$ cat config.mk
export PLATFORM = ihp-sg13g2
export DESIGN_NAME = bcd_alu_seq
export DESIGN_NICKNAME = d
export VERILOG_FILES = /design/src/rtl/bcd_alu_seq.sv
export SDC_FILE = /design/constraint.sdc
export NUM_CORES = 1
export LEC_CHECK = 0
export BUFFER_PORTS_ARGS = -buffer_cell sg13g2_buf_4
export CAP_MARGIN = 20
export CORE_MARGIN = 17
export CORE_UTILIZATION = 62
export CTS_BUF_LIST = sg13g2_buf_16
export DETAILED_ROUTE_END_ITERATION = 8
export PLACE_DENSITY = 0.85
export SYNTH_ARGS = -nofsm -noshare
export SYNTH_HDL_FRONTEND = slang
export SYNTH_SLANG_ARGS = --single-unit
$ cat constraint.sdc
create_clock -name clk_i -period 2.95 [get_ports clk_i]
set_input_delay 0.59 -clock clk_i [delete_from_list [all_inputs] [get_ports clk_i]]
set_output_delay 0.59 -clock clk_i [all_outputs]
set_load 0.01 [all_outputs]
$ cat src/rtl/bcd_alu_seq.sv
// rtl/bcd_alu_seq.sv - digit-serial BCD add/subtract unit, one digit per clock, LSD first
// Optional signed-magnitude subtract result when BCD_ALU_SIGNED_EN is defined.
module bcd_alu_seq #(
  parameter int NUM_DIGITS = 8
) (
  input  logic                    clk_i,
  input  logic                    rst_ni,
  input  logic                    in_valid_i,
  output logic                    in_ready_o,
  input  logic [4*NUM_DIGITS-1:0] left_i,
  input  logic [4*NUM_DIGITS-1:0] right_i,
  input  logic [1:0]              op_i,
  output logic                    out_valid_o,
  input  logic                    out_ready_i,
  output logic [4*NUM_DIGITS-1:0] result_o,
  output logic                    carry_o,
  output logic                    neg_o,
  output logic                    err_o
);

  localparam int W  = 4 * NUM_DIGITS;
  localparam int CW = $clog2(NUM_DIGITS);

  typedef enum logic [1:0] {IDLE, CALC, FIX, DONE} state_t;

  state_t          state, state_nxt;
  logic [W-1:0]    l_sh, r_sh, res;
  logic [CW-1:0]   cnt;
  logic            c, carry, err, sub;
  logic            accept, bad, last;
  logic [3:0]      da, db, dig;
  logic            cin, is_sub, cout;
  logic [4:0]      sum5, dif5, adj;

  function automatic logic bad_digits(input logic [W-1:0] v);
    logic b;
    b = 1'b0;
    for (int i = 0; i < NUM_DIGITS; i++)
      if (v[4*i +: 4] > 4'd9) b = 1'b1;
    return b;
  endfunction

  assign accept = in_valid_i && (state == IDLE);
  assign bad    = bad_digits(left_i) || bad_digits(right_i) || (op_i == 2'b11);
  assign last   = (cnt == CW'(NUM_DIGITS - 1));

  // Digit 0 is computed straight from the inputs at acceptance, so CALC only walks digits 1..N-1.
  always_comb begin
    da     = l_sh[3:0];
    db     = r_sh[3:0];
    cin    = c;
    is_sub = sub;
    if (state == IDLE) begin
      da     = left_i[3:0];
      db     = right_i[3:0];
      cin    = 1'b0;
      is_sub = op_i[1];
    end else if (state == FIX) begin
      da     = 4'd0;
      db     = res[3:0];
      is_sub = 1'b1;
    end
    sum5 = {1'b0, da} + {1'b0, db} + {4'd0, cin};
    dif5 = {1'b0, da} - {1'b0, db} - {4'd0, cin};
    if (is_sub) begin
      cout = dif5[4];
      adj  = cout ? dif5 + 5'd10 : dif5;
    end else begin
      cout = (sum5 > 5'd9);
      adj  = cout ? sum5 - 5'd10 : sum5;
    end
    dig = adj[3:0];
  end

  always_ff @(posedge clk_i or negedge rst_ni) begin
    if (!rst_ni) state <= IDLE;
    else         state <= state_nxt;
  end

  always_comb begin
    state_nxt   = state;
    in_ready_o  = 1'b0;
    out_valid_o = 1'b0;
    case (state)
      IDLE: begin
        in_ready_o = 1'b1;
        if (accept) state_nxt = (bad || op_i == 2'b00) ? DONE : CALC;
      end
      CALC: begin
        if (last) begin
          state_nxt = DONE;
`ifdef BCD_ALU_SIGNED_EN
          if (sub && cout) state_nxt = FIX;
`endif
        end
      end
      FIX: begin
        if (last) state_nxt = DONE;
      end
      DONE: begin
        out_valid_o = 1'b1;
        if (out_ready_i) state_nxt = IDLE;
      end
      default: state_nxt = IDLE;
    endcase
  end

`ifdef BCD_ALU_SIGNED_EN
  logic neg;
  assign neg_o = neg;
`else
  assign neg_o = 1'b0;
`endif

  always_ff @(posedge clk_i or negedge rst_ni) begin
    if (!rst_ni) begin
      l_sh  <= '0;
      r_sh  <= '0;
      res   <= '0;
      cnt   <= '0;
      c     <= 1'b0;
      carry <= 1'b0;
      err   <= 1'b0;
      sub   <= 1'b0;
`ifdef BCD_ALU_SIGNED_EN
      neg   <= 1'b0;
`endif
    end else begin
      case (state)
        IDLE: if (accept) begin
          carry <= 1'b0;
          err   <= 1'b0;
          c     <= 1'b0;
          cnt   <= CW'(1);
`ifdef BCD_ALU_SIGNED_EN
          neg   <= 1'b0;
`endif
          if (bad) begin
            res <= '0;
            err <= 1'b1;
          end else if (op_i == 2'b00) begin
            res <= left_i;
          end else begin
            l_sh <= left_i >> 4;
            r_sh <= right_i >> 4;
            sub  <= op_i[1];
            c    <= cout;
            res  <= {dig, res[W-1:4]};
          end
        end
        CALC: begin
          l_sh <= l_sh >> 4;
          r_sh <= r_sh >> 4;
          res  <= {dig, res[W-1:4]};
          c    <= cout;
          cnt  <= cnt + 1'b1;
          if (last) begin
            carry <= cout;
            c     <= 1'b0;
            cnt   <= '0;
`ifdef BCD_ALU_SIGNED_EN
            if (sub && cout) neg <= 1'b1;
`endif
          end
        end
        FIX: begin
          res <= {dig, res[W-1:4]};
          c   <= cout;
          cnt <= last ? '0 : cnt + 1'b1;
        end
        default: ;
      endcase
    end
  end

  assign result_o = res;
  assign carry_o  = carry;
  assign err_o    = err;

endmodule

== Word-level counts from Yosys, hierarchy flattened ==
Index checks and enable logic that the tools add are counted.

* $add $sub $neg: 7
* Magnitude comparators: 17
* Equality and inequality tests: 11
* Multiplexer cells: 58
* Bitwise operators: 2
* Reductions and logical operators: 17

{| class="wikitable"
|+ Operators by type and width
! cell !! count
|-
| 2-to-1 mux 32 bit || 9
|-
| one-hot mux 32 bit (2 select lines) || 3
|-
| > comparator 4 bit, second input constant || 16
|-
| 2-to-1 mux 1 bit || 29
|-
| 2-to-1 mux 4 bit || 7
|-
| != test 2 bit, second input constant || 5
|-
| 2-to-1 mux 2 bit || 4
|-
| AND reduction 4 bit || 2
|-
| == test 2 bit, second input constant || 3
|-
| 2-to-1 mux 3 bit || 2
|-
| one-hot mux 2 bit (3 select lines) || 1
|-
| one-hot mux 3 bit (2 select lines) || 1
|-
| AND reduction 2 bit || 3
|-
| AND reduction 3 bit || 2
|-
| adder 4 x 4 -> 5 bit || 1
|-
| adder 5 x 1 -> 5 bit || 1
|-
| > comparator 5 x 4 -> 1 bit, second input constant || 1
|-
| subtractor 4 x 4 -> 5 bit || 1
|-
| subtractor 5 x 1 -> 5 bit || 1
|-
| adder 4 bit, second input constant || 1
|-
| zero test 2 bit || 2
|-
| nonzero test 2 bit || 2
|-
| subtractor 4 bit, second input constant || 1
|-
| adder 3 x 1 -> 3 bit, second input constant || 1
|-
| other kinds (10) || 13
|}

* Flip-flop bits (word level): 105
* Input port bits: 70
* Output and inout port bits: 37
* Word-level logic and storage cells: 121

== Depth between registers and ports, before layout ==
Gate-level depths: netlist of the first run.

* Depth in word-level cells: 15
* Mapped depth: 13
* Depth with buffers taken out: 9

== Worst setup path before layout of the first run ==
Ideal clock, no wire load.

* Kind: input -> register
* Start: in right_i[1]
* End: reg res[30] (netlist: result_o[30])
* Setup time: 0.120 ns
* Data arrival time: 1.904 ns
* Data required time: 2.830 ns
* Slack: 0.926 ns
* Stages on the path: 10
* Path buffers: 1
* Cells stage by stage: mux2_1 a21o_1 buf_4 o21ai_1 o21ai_1 a221oi_1 nor4_2 mux2_2 or4_1 nand4_1

* Cells in the longest elaborated chain, start to end: 14
* Elaborated cells on any way between the ends: 26
* Those cells by class: 6 x add/sub; 2 x order compare; 16 x mux; 2 x reduce/logical

{| class="wikitable"
|+ RTL lines
! element !! RTL line !! source
|-
| from (decl) || 11 || <nowiki>input logic [4*NUM_DIGITS-1:0] right_i,</nowiki>
|-
| branches (longest 13 deep; another with adder 4 x 4 -> 5 bit) || n/a ||
|-
| one-hot mux 32 bit (2 select lines) * || 129 || <nowiki>case (state)</nowiki>
|-
| to (signal assigned) || 142 || <nowiki>res <= left_i;</nowiki>
|-
| to (signal assigned) || 148 || <nowiki>res <= {dig, res[W-1:4]};</nowiki>
|-
| to (signal assigned) || 154 || <nowiki>res <= {dig, res[W-1:4]};</nowiki>
|-
| to (decl) || 27 || <nowiki>logic [W-1:0] l_sh, r_sh, res;</nowiki>
|}

Every way passes the cells marked *. The select of a mux whose other input is x is not followed.
A chain may end at the register's enable or synchronous reset.

== Final worst setup path of the first run ==
* Start: in left_i[18]
* End: reg l_sh[4]

* Cells in the longest elaborated chain, start to end: 9

{| class="wikitable"
|+ RTL lines
! element !! RTL line !! source
|-
| from (decl) || 10 || <nowiki>input logic [4*NUM_DIGITS-1:0] left_i,</nowiki>
|-
| > comparator 4 bit || 39 || <nowiki>if (v[4*i +: 4] > 4'd9) b = 1'b1;</nowiki>
|-
| 2-to-1 mux 1 bit (4 in a row) || 39 ||
|-
| logical OR 1 bit (2 in a row) || 44 || <nowiki>assign bad = bad_digits(left_i) || bad_digits(right_i) || (op_i == 2'b11);</nowiki>
|-
| != test 2 bit (no line) || n/a ||
|-
| AND reduction 4 bit (no line) || n/a ||
|-
| to (signal assigned) || 144 || <nowiki>l_sh <= left_i >> 4;</nowiki>
|-
| to (signal assigned) || 152 || <nowiki>l_sh <= l_sh >> 4;</nowiki>
|-
| to (decl) || 27 ||
|}

No other way between the ends.

==> results of run 1 <==
==> power by group through the flow <==
| stage | clock (mW) | combinational (mW) | sequential [mW] |
|---|---|---|---|
| after CTS | 1.27 | 2.88 | 2.81 |
| final | 1.27 | 2.92 | 2.81 |
| after floorplan | 0 | 2.07 | 2.75 |
| after detailed placement | 0 | 2.82 | 2.81 |
| after global routing | 1.32 | 3.21 | 2.85 |
| after global placement | 0 | 2.71 | 2.79 |
==> tightest hold or removal path: cells and delay by family (launching register included) <==
family / cells / cell delay [ps]
DFF: 1 / 180
and+or+nand+nor: 1 / 40
AOI/OAI and AO/OA: 1 / 40
==> cells by family after synthesis <==
group,Yosys count
xor gates and xnor gates,16
DFF,97
buffers and inverters,100
AOI/OAI and AO/OA,216
muxes,41
other,1
and+or+nand+nor,229
==> layer usage <==
metal | track usage (%) | wire (µm)
Metal2 | 33.3 | 13000
Metal3 | 17.5 | 9800
Metal4 | 0.744 | 1910
Metal5 | 0 | 17
==> state kept, by name, summed over array words and instances (netlist names) <==
name,cells
cnt,3
l_sh,28
carry_o,1
state,2
result_o,32
err_o,1
c,1
r_sh,28
sub,1
==> through the flow <==
step / std cells / setup slack [ps] / cell area [µm²]
CTS: 857 / 521 / 13000
detailed placement: 825 / 337 / 12200
floorplan: 700 / 926 / 10700
global placement: 825 / 545 / 12200
global route: 857 / 354 / 13000
finish: 857 / 453 / 13000
==> cell usage in the layout, fill, tap and decap left out, types with 10 or more instances in the layout <==
master / netlist / layout
buf_4: 2 / 106
dfrbpq_1: 97 / 97
o21ai_1: 87 / 87
buf_1: 40 / 76
nand2_1: 74 / 74
a21oi_1: 67 / 67
inv_1: 42 / 57
nor2b_1: 49 / 49
a22oi_1: 44 / 44
mux2_1: 40 / 40
nor2_1: 25 / 25
buf_16: 2 / 17
nor3_1: 14 / 14
xnor2_1: 14 / 14
nand3_1: 11 / 11
nand4_1: 10 / 10
and2_1: 10 / 10
==> how the worst max path moves through the flow <==
stage / endpoint / slack, ps / from / depth (start not counted)
3_5_place_dp: l_sh[2] / 340 / left_i[18] / 11
2_1_floorplan: result_o[30] / 930 / right_i[1] / 10
5_1_grt: l_sh[4] / 350 / left_i[2] / 12
3_3_place_gp: l_sh[0] / 540 / right_i[26] / 12
6_report: l_sh[4] / 450 / left_i[18] / 11
4_1_cts: l_sh[2] / 520 / left_i[18] / 11
==> area by class of cell <==
| type | count | area [µm²] |
|---|---|---|
| inverter | 43 | 240 |
| sequential | 97 | 4750 |
| timing repair buffer | 182 | 2090 |
| tie | 1 | 7.26 |
| clock inverter | 15 | 81.6 |
| clock buffer | 17 | 771 |
| fill | 655 | 3740 |
| multi-input combinational | 502 | 5090 |
==> flow_metrics.env, run 1 <==
export IMPL_worstHoldPathCells=2
export IMPL_worstSkewPairLatency_ps=220
export IMPL_r2r_cells=11
export IMPL_syn_area_um2=10700
export IMPL_portBuffers=105
export IMPL_pwr_share_clk_pct=18.1
export IMPL_cts_buffers_inserted=17
export IMPL_hold_slack_ps=286
export IMPL_netlist_instances=700
export IMPL_grt_pass1_wl_um=38800
export IMPL_synth_xor_area_share_pct=2.18
export IMPL_ff2ff_setup_slack_ps=670
export IMPL_core_area_um2=16800
export IMPL_rsz0062_at_grt="no"
export IMPL_crit_required_ps=3020
export IMPL_drt_total_wl_um=24800
export IMPL_fin_util_pct=77.7
export IMPL_grt_use_total_pct=12.4
export IMPL_antenna_found_initial=0
export IMPL_crit_path_max_incr_delay_ps=380
export IMPL_worst_path_buf_inv=4
export IMPL_yosys_area_top_type="dfrbpq_1"
export IMPL_cts_setup_buffers=0
export IMPL_die_x_um=165
export IMPL_die_y_um=165
export IMPL_period_share_pct=84.6
export IMPL_drt_iter0_markers=397
export IMPL_power_internal_mw=4.59
export IMPL_drive_gt1_share_pct=15.4
export IMPL_synth_comb_area_leader="compound AO/OA/AOI/OAI gates"
export IMPL_end_kind="flip-flop"
export IMPL_grt_max_degree=17
export IMPL_syn_area_per_cell_um2=15.2
export IMPL_dp_hpwl_um=19200
export IMPL_swShare_pct=34.5
export IMPL_seqPwrFrac_pct=40.2
export IMPL_holdBufCountCts=0
export IMPL_drv_fanout=1
export IMPL_taps=0
export IMPL_rows=34
export IMPL_clk_path_buf_depth=2
export IMPL_crit_chain="buf_4 -> o21ai_1 -> nand4_1 -> nor4_1 -> nand4_1 -> a21oi_2 -> nand2_1 -> buf_4 -> buf_1 -> buf_1 -> o21ai_1"
export IMPL_nets=914
export IMPL_die_area_um2=27300
export IMPL_synth_top_area_share_pct=44.6
export IMPL_total_power_mw=7.01
export IMPL_via_per_inst=6.80
export IMPL_finalCriticalPeriod_ps=2500
export IMPL_worst_setup_path_start_kind="input pin"
export IMPL_cts_sinks=97
export IMPL_critical_path_arrival_ps=2570
export IMPL_min_from="r_sh[16]"
export IMPL_ctsResizeCount=0
export IMPL_wl_per_cell_um=28.9
export IMPL_cts_root_buf="buf_16"
export IMPL_top_level_ports=107
export IMPL_grt_overflow_total=0
export IMPL_drv_cap=0
export IMPL_first_pass_iters=5
export IMPL_yosysMostFrequentCell="dfrbpq_1"
export IMPL_worst_pin_slew_ps=460
export IMPL_grt_pass1_vias=5746
export IMPL_maxSlewViolCount=0
export IMPL_cts_tree="done"
export IMPL_p_leak_nw=348
export IMPL_cp_slowest_cell="nand4_1"
export IMPL_floorplan_initialDensity_pct=63.6
export IMPL_p_per_area_nw_per_um2=537
export IMPL_cts_max_level=4
export IMPL_slew_headroom_pct=81.7
export IMPL_r2r_end="result_o[30]"
export IMPL_fin_skew_ps=7.37
export IMPL_antenna_cells=0
export IMPL_synth_common_cells="dfrbpq_1, o21ai_1, nand2_1"
export IMPL_cts_clk_slew_worst_paths_ps=30
export IMPL_hold_viol_final=0
export IMPL_synth_compound_area_share_pct=19.9
export IMPL_ys_flop_type="dfrbpq_1"
export IMPL_gp_congestion=0.537
export IMPL_path_delay_family="simple AND/OR/NAND/NOR gates"
export IMPL_switchingPower_mw=2.42
export IMPL_drcViolationCount=0
export IMPL_setup_viol=0
export IMPL_cp_max_fo=8
export IMPL_synth_area_leaders="dfrbpq_1, o21ai_1, mux2_1"
export IMPL_yosys_area_share_simple_pct=18.7
export IMPL_critPathKind="in -> reg"
export IMPL_ant_nets=0
export IMPL_setup_tns_ps=0
export IMPL_num_vias=5830
export IMPL_ys_seq_area_share_pct=44.6
export IMPL_synth_seq_cells=97
export IMPL_syn2layout_area_growth_pct=22.2
export IMPL_hold_end="r_sh[16]"
export IMPL_synthMuxAreaShare_pct=6.99
export IMPL_reg2reg_from="state[0]"
export IMPL_synth_nets=770
export IMPL_synth_cell_types=39
export IMPL_status="finished with violations"
export IMPL_p_comb_share_pct=41.7
export IMPL_vdd_drop_max_uv=11100
export IMPL_yosysWarningCount=1
export IMPL_hold_path_class="reg -> reg"
export IMPL_violations="fanout limit"
export IMPL_max_freq_mhz=401
Note: power is estimated with default switching activity, not from simulation.
==> run 2, diff against run 1 <==
--- a/config.mk
+++ b/config.mk
@@ -8,10 +8,10 @@
 export BUFFER_PORTS_ARGS = -buffer_cell sg13g2_buf_4
 export CAP_MARGIN = 20
 export CORE_MARGIN = 17
-export CORE_UTILIZATION = 62
+export CORE_UTILIZATION = 52
 export CTS_BUF_LIST = sg13g2_buf_16
 export DETAILED_ROUTE_END_ITERATION = 8
-export PLACE_DENSITY = 0.85
+export PLACE_DENSITY = 0.76
 export SYNTH_ARGS = -nofsm -noshare
 export SYNTH_HDL_FRONTEND = slang
 export SYNTH_SLANG_ARGS = --single-unit
==> constraint.sdc (replaced) <==
create_clock -name clk_i -period 2.02 [get_ports clk_i]
set_input_delay 0.404 -clock clk_i [delete_from_list [all_inputs] [get_ports clk_i]]
set_output_delay 0.404 -clock clk_i [all_outputs]
set_load 0.01 [all_outputs]
==> run 2 against run 1 <==
  * The run still ends with fanout limit unresolved
  * Clock skew decreased by 2.9 ps
  * Register-to-register slack got worse by 510 ps
  * Largest power group unchanged
  * Global-route usage decreased by 1.6 points
  * Critical path depth unchanged
  * Cell area increased by 2.3%
  * Hold slack got worse by 2.2 ps
  * Setup slack got worse by 300 ps
  * Die area increased by 15%
==> flow_metrics.env, run 2 (synthesis gave the netlist of run 1 again) <==
export IMPL_status="finished with violations"
export IMPL_violations="fanout limit"
export IMPL_register_area_um2=4750
export IMPL_die_x_um=177
export IMPL_syn2layout_area_growth_pct=25.0
export IMPL_p_per_area_nw_per_um2=779
export IMPL_fin_cells=889
export IMPL_grt_busiest_layer="Metal2"
export IMPL_r2r_cells=11
export IMPL_clk_path_buf_depth=2
export IMPL_gp_congestion=0.528
export IMPL_largest_reg_flops=32
export IMPL_critPathKind="reg -> reg"
export IMPL_fillers=977
export IMPL_first_pass_iters=4
export IMPL_antenna_cells=0
export IMPL_grt_overflow_total=0
export IMPL_worstHoldPathCells=2
export IMPL_wl_metal3_um=9980
export IMPL_vdd_drop_max_uv=23100
export IMPL_wl_metal4_um=1220
export IMPL_grt_pass1_vias=5688
export IMPL_hold_viol_final=0
export IMPL_die_y_um=177
export IMPL_dp_hpwl_um=20300
export IMPL_rows=37
export IMPL_worst_path_buf_inv=3
export IMPL_hold_slack_ps=283
export IMPL_cp_depth=11
export IMPL_setup_viol=0
export IMPL_num_vias=5726
export IMPL_cpMostUsedCell="a22oi_1"
export IMPL_worst_pin_slew_ps=377
export IMPL_holdBufCountCts=0
export IMPL_floorplan_initialDensity_pct=53.5
export IMPL_ant_nets=0
export IMPL_crit_chain="buf_2 -> inv_4 -> a22oi_1 -> nand4_1 -> o21ai_1 -> a221oi_1 -> nor4_2 -> buf_1 -> nand3_1 -> mux2_1 -> a22oi_1"
export IMPL_worst_setup_path_start_kind="flip-flop"
export IMPL_drv_cap=0
export IMPL_cts_sinks=97
export IMPL_wl_per_cell_um=27.9
export IMPL_drt_total_wl_um=24800
export IMPL_cts_tree="done"
export IMPL_top_level_ports=107
export IMPL_end_kind="flip-flop"
export IMPL_grt_pass1_wl_um=38600
export IMPL_crit_path_max_incr_delay_ps=250
export IMPL_final_cell_mix="buf_4, dfrbpq_1, o21ai_1, buf_1, nand2_1"
export IMPL_final_common_cell="buf_4"
export IMPL_cts_clk_slew_worst_paths_ps=20
export IMPL_max_freq_mhz=536
export IMPL_drv_fanout=1
export IMPL_drive_gt1_share_pct=17.2
export IMPL_antenna_found_initial=0
export IMPL_slew_headroom_pct=85.0
export IMPL_drcViolationCount=0
export IMPL_cts_max_level=4
export IMPL_fin_skew_ps=4.51
export IMPL_grt_max_degree=17
export IMPL_hold_path_class="reg -> reg"
export IMPL_cp_slowest_cell="dfrbpq_1"
export IMPL_cts_buffers_inserted=17
export IMPL_wl_metal2_um=13500
export IMPL_cts_root_buf="buf_16"
export IMPL_portBuffers=105
export IMPL_drt_iter0_markers=400
export IMPL_post_route_cell_area_um2=13300
export IMPL_via_per_inst=6.44
export IMPL_place_area_um2=12500
export IMPL_crit_required_ps=2110
export IMPL_core_area_um2=19900
export IMPL_reg2reg_from="state[0]"
export IMPL_use_metal4_pct=0.144
export IMPL_nets=946
export IMPL_grtUsagemetal3_pct=15.4
export IMPL_period_share_pct=92.3
export IMPL_grt_use_total_pct=10.8
export IMPL_rsz0062_at_grt="no"
export IMPL_min_from="l_sh[8]"
export IMPL_post_place_cells=856
export IMPL_die_area_um2=31400
export IMPL_multi_input_area_um2=5090
export IMPL_worstSkewPairLatency_ps=210
export IMPL_crit_path_start="state[0]"
export IMPL_cp_max_fo=8
export IMPL_critical_path_arrival_ps=1950
export IMPL_maxSlewViolCount=0
export IMPL_p_leak_nw=511
export IMPL_taps=0
export IMPL_path_delay_family="compound AO/OA/AOI/OAI gates"
export IMPL_finalCriticalPeriod_ps=1860
export IMPL_grt_use_metal2_pct=29.2
[run 2: cell count changes in the layout (fill, tap and decap cells not counted)]
cell,previous run,this run
buf_2,0,18
buf_8,0,1
buf_4,106,108
buf_1,76,87
[run 2: what timing repair did]
action,in CTS,in global routing
resized for setup,0,3
setup endpoints to repair,0,3
setup buffers,0,1
[run 2: worst paths after layout]
check / slack [ps] / endpoint
max: 160 / result_o[31]
min: 280 / l_sh[8]
max reg2reg: 160 / result_o[31]
min reg2reg: 280 / l_sh[8]
max in group asynchronous: 1050 / l_sh[10]
min in group asynchronous: 400 / r_sh[10]
[run 2: worst register-to-register path, stage delays in order, from the launching register on]
cell and delay [ps]:
dfrbpq_1 250, buf_2 140, inv_4 60, a22oi_1 140, nand4_1 170, o21ai_1 150, a221oi_1 150, nor4_2 190
buf_1 140, nand3_1 110, mux2_1 160, a22oi_1 80
[run 2: report_power, final]
part           switching (mW)  internal, mW
logic                    2.50          1.95
clock network           0.589          1.24
registers               0.405          3.71
[run 2: metrics by stage]
stage / setup TNS [ps] / total power, mW / setup WS, ps / util [%]
floorplan: 0 / 7.03 / 182 / -
global placement: 0 / 8.31 / 37.0 / 62.5
detailed placement: -1990 / 8.49 / -80.9 / 62.5
CTS: 0 / 10.3 / 139 / 66.8
global route: 0 / 11.0 / 1.24 / 66.9
finish: 0 / 10.4 / 156 / 66.9
[run 2: per-layer routing]
metal,vias to the layer above,part of all wire [%]
Metal1,2868,-
Metal2,2641,55
Metal3,213,40
Metal4,4,4.9
Metal5,-,0.13
[run 2: area by class of cell]
cell class              instances  area share (%)
multi-input cells             502            38.2
flip-flops and latches         97            35.6
repair buffers                214            17.9
clock buffers                  17            5.78
inverters                      43            1.80
clock inverters                15           0.612
tie cells                       1          0.0544
==> run 3, diff against run 2 <==
--- a/config.mk
+++ b/config.mk
@@ -7,8 +7,10 @@
 export LEC_CHECK = 0
 export BUFFER_PORTS_ARGS = -buffer_cell sg13g2_buf_4
 export CAP_MARGIN = 20
+export CELL_PAD_IN_SITES_DETAIL_PLACEMENT = 1
+export CELL_PAD_IN_SITES_GLOBAL_PLACEMENT = 1
 export CORE_MARGIN = 17
-export CORE_UTILIZATION = 52
+export CORE_UTILIZATION = 41
 export CTS_BUF_LIST = sg13g2_buf_16
 export DETAILED_ROUTE_END_ITERATION = 8
 export PLACE_DENSITY = 0.76
==> run 3 against run 2 <==
  * Critical path depth did not move
  * Die area grew 21%
  * Via count rose by 1.2%
  * Hold slack gained 1.2 ps
  * Non-clock buffer count grew 16
  * Highest routed layer is now Metal4
  * Register-to-register slack worse by 20 ps
  * Global-route usage decreased by 1.1 points
  * The flow still finishes with violations (fanout limit)
  * Critical path type unchanged
  * Maximum frequency fell by 0.97%
==> flow_metrics.env, run 3 (synthesis gave the netlist of run 1 again) <==
export IMPL_crit_path_max_incr_delay_ps=230
export IMPL_critical_path_arrival_ps=1960
export IMPL_final_cell_mix="buf_4, dfrbpq_1, buf_1"
export IMPL_vdd_drop_max_uv=8280
export IMPL_place_ws_ps=-111
export IMPL_rows=42
export IMPL_crit_chain="buf_1 -> nor2b_2 -> a22oi_1 -> nand4_1 -> o21ai_1 -> a221oi_1 -> nor4_2 -> buf_1 -> nand3_1 -> mux2_1 -> a22oi_1"
export IMPL_cp_slowest_cell="dfrbpq_2"
export IMPL_period_share_pct=93.2
export IMPL_wl_metal2_um=15600
export IMPL_holdBufCountCts=0
export IMPL_cp_depth=11
export IMPL_worstHoldPathCells=2
export IMPL_floorplan_initialDensity_pct=41.8
export IMPL_cts_root_buf="buf_16"
export IMPL_setup_slack_ps=137
export IMPL_num_vias=5795
export IMPL_clk_path_buf_depth=2
export IMPL_taps=0
export IMPL_core_area_um2=25500
export IMPL_slew_headroom_pct=88.2
export IMPL_grt_max_degree=17
export IMPL_hold_path_class="reg -> reg"
export IMPL_hold_viol_final=0
export IMPL_swShare_pct=34.0
export IMPL_final_common_cell="buf_4"
export IMPL_path_delay_family="simple AND/OR/NAND/NOR gates"
export IMPL_worst_path_buf_inv=2
export IMPL_grt_use_total_pct=9.68
export IMPL_die_area_um2=38100
export IMPL_portBuffers=105
export IMPL_setup_viol=0
export IMPL_seqPwrFrac_pct=38.2
export IMPL_crit_required_ps=2100
export IMPL_cts_sinks=97
export IMPL_cp_max_fo=8
export IMPL_worstSkewPairLatency_ps=210
export IMPL_fillers=1749
export IMPL_status="finished with violations"
export IMPL_grt_pass1_vias=6058
export IMPL_antenna_found_initial=0
export IMPL_maxSlewViolCount=0
export IMPL_critPathKind="reg -> reg"
export IMPL_worst_pin_slew_ps=296
export IMPL_wl_per_cell_um=30.6
export IMPL_r2r_cells=11
export IMPL_grt_overflow_total=0
export IMPL_first_pass_iters=5
export IMPL_syn2layout_area_growth_pct=28.1
export IMPL_die_x_um=195
export IMPL_gp_congestion=0.533
export IMPL_max_freq_mhz=531
export IMPL_top_level_ports=107
export IMPL_end_kind="flip-flop"
export IMPL_wl_metal4_um=1010
export IMPL_finalCriticalPeriod_ps=1880
export IMPL_worst_setup_path_start_kind="flip-flop"
export IMPL_fin_skew_ps=5.55
export IMPL_pwr_share_clk_pct=17.0
export IMPL_antenna_cells=0
export IMPL_cts_buffers_inserted=17
export IMPL_drv_fanout=1
export IMPL_dp_hpwl_um=22600
export IMPL_drt_total_wl_um=27700
export IMPL_p_comb_share_pct=44.9
export IMPL_post_place_cells=865
export IMPL_p_leak_nw=746
export IMPL_nets=962
export IMPL_p_per_area_nw_per_um2=794
export IMPL_via_per_inst=6.40
export IMPL_cts_tree="done"
export IMPL_drt_iter0_markers=378
export IMPL_die_y_um=195
export IMPL_drive_gt1_share_pct=18.6
export IMPL_switchingPower_mw=3.69
export IMPL_drcViolationCount=0
export IMPL_grt_pass1_wl_um=42700
export IMPL_largest_reg_flops=32
export IMPL_drv_cap=0
export IMPL_wl_metal3_um=11100
export IMPL_fin_cells=905
export IMPL_ant_nets=0
export IMPL_cts_clk_slew_worst_paths_ps=30
export IMPL_power_internal_mw=7.15
export IMPL_total_power_mw=10.8
export IMPL_cts_max_level=4
export IMPL_violations="fanout limit"
run 3: changes by cell type in the layout (fill, tap and decap cells not counted):
cell      before  now
buf_8          1   10
dfrbpq_2       0    2
nor4_1         2    1
buf_1         87   91
dfrbpq_1      97   95
buf_4        108  116
buf_2         18   13
nor4_2         1    2
run 3: repair_timing:
item / 4_1_cts / 5_1_grt
setup buffers: 0 / 8
resized for setup: 0 / 5
endpoints found under the setup margin: 0 / 26
run 3: power by group through the flow:
stage | clock, mW | sequential [mW] | combinational (mW)
4_1_cts | 1.86 | 4.14 | 4.75
5_1_grt | 1.92 | 4.22 | 5.34
3_3_place_gp | 0 | 4.12 | 4.48
2_1_floorplan | 0 | 4.01 | 3.02
3_5_place_dp | 0 | 4.15 | 4.69
6_report | 1.84 | 4.14 | 4.86
run 3: area by class of cell:
class                      count  area (µm²)  share of cell area, %
timing repair buffer         230        2700                   19.8
clock buffer                  17         771                   5.65
clock inverter                15        81.6                  0.598
tie                            1        7.26                 0.0531
sequential                    97        4760                   34.8
inverter                      43         240                   1.75
multi-input combinational    502        5110                   37.4
run 3: metrics by stage:
step / cell area, µm² / hold slack, ps / util [%] / setup TNS, ps
after global routing: 13700 / 302 / 53.5 / -20.6
after global placement: 12700 / 271 / 49.8 / -2370
after detailed placement: 12700 / 278 / 49.8 / -4290
after floorplan: 10700 / 263 / - / 0
final: 13700 / 284 / 53.5 / 0
after CTS: 13600 / 285 / 53.2 / 0
run 3: path summary, 6_finish.rpt:
path | startpoint | endpoint | slack, ps
worst max-delay path | state[1] | result_o[31] | 140
worst max register to register | state[1] | result_o[31] | 140
worst min-delay path | l_sh[8] | l_sh[8] | 280
min in group asynchronous | rst_ni | l_sh[19] | 390
max in group asynchronous | rst_ni | carry_o | 1040
worst min register to register | l_sh[8] | l_sh[8] | 280
run 3: worst reg2reg max path, stage delays in order, from the launching register on:
cell,delay [ps]
dfrbpq_2,230
buf_1,120
nor2b_2,50
a22oi_1,140
nand4_1,160
o21ai_1,150
a221oi_1,160
nor4_2,190
buf_1,140
nand3_1,140
mux2_1,170
a22oi_1,90
run 3: per-layer routing:
layer | track usage (%) | share of wire [%]
Metal5 | 0 | 0
Metal4 | 0.163 | 3.6
Metal2 | 26.4 | 56
Metal3 | 13.7 | 40
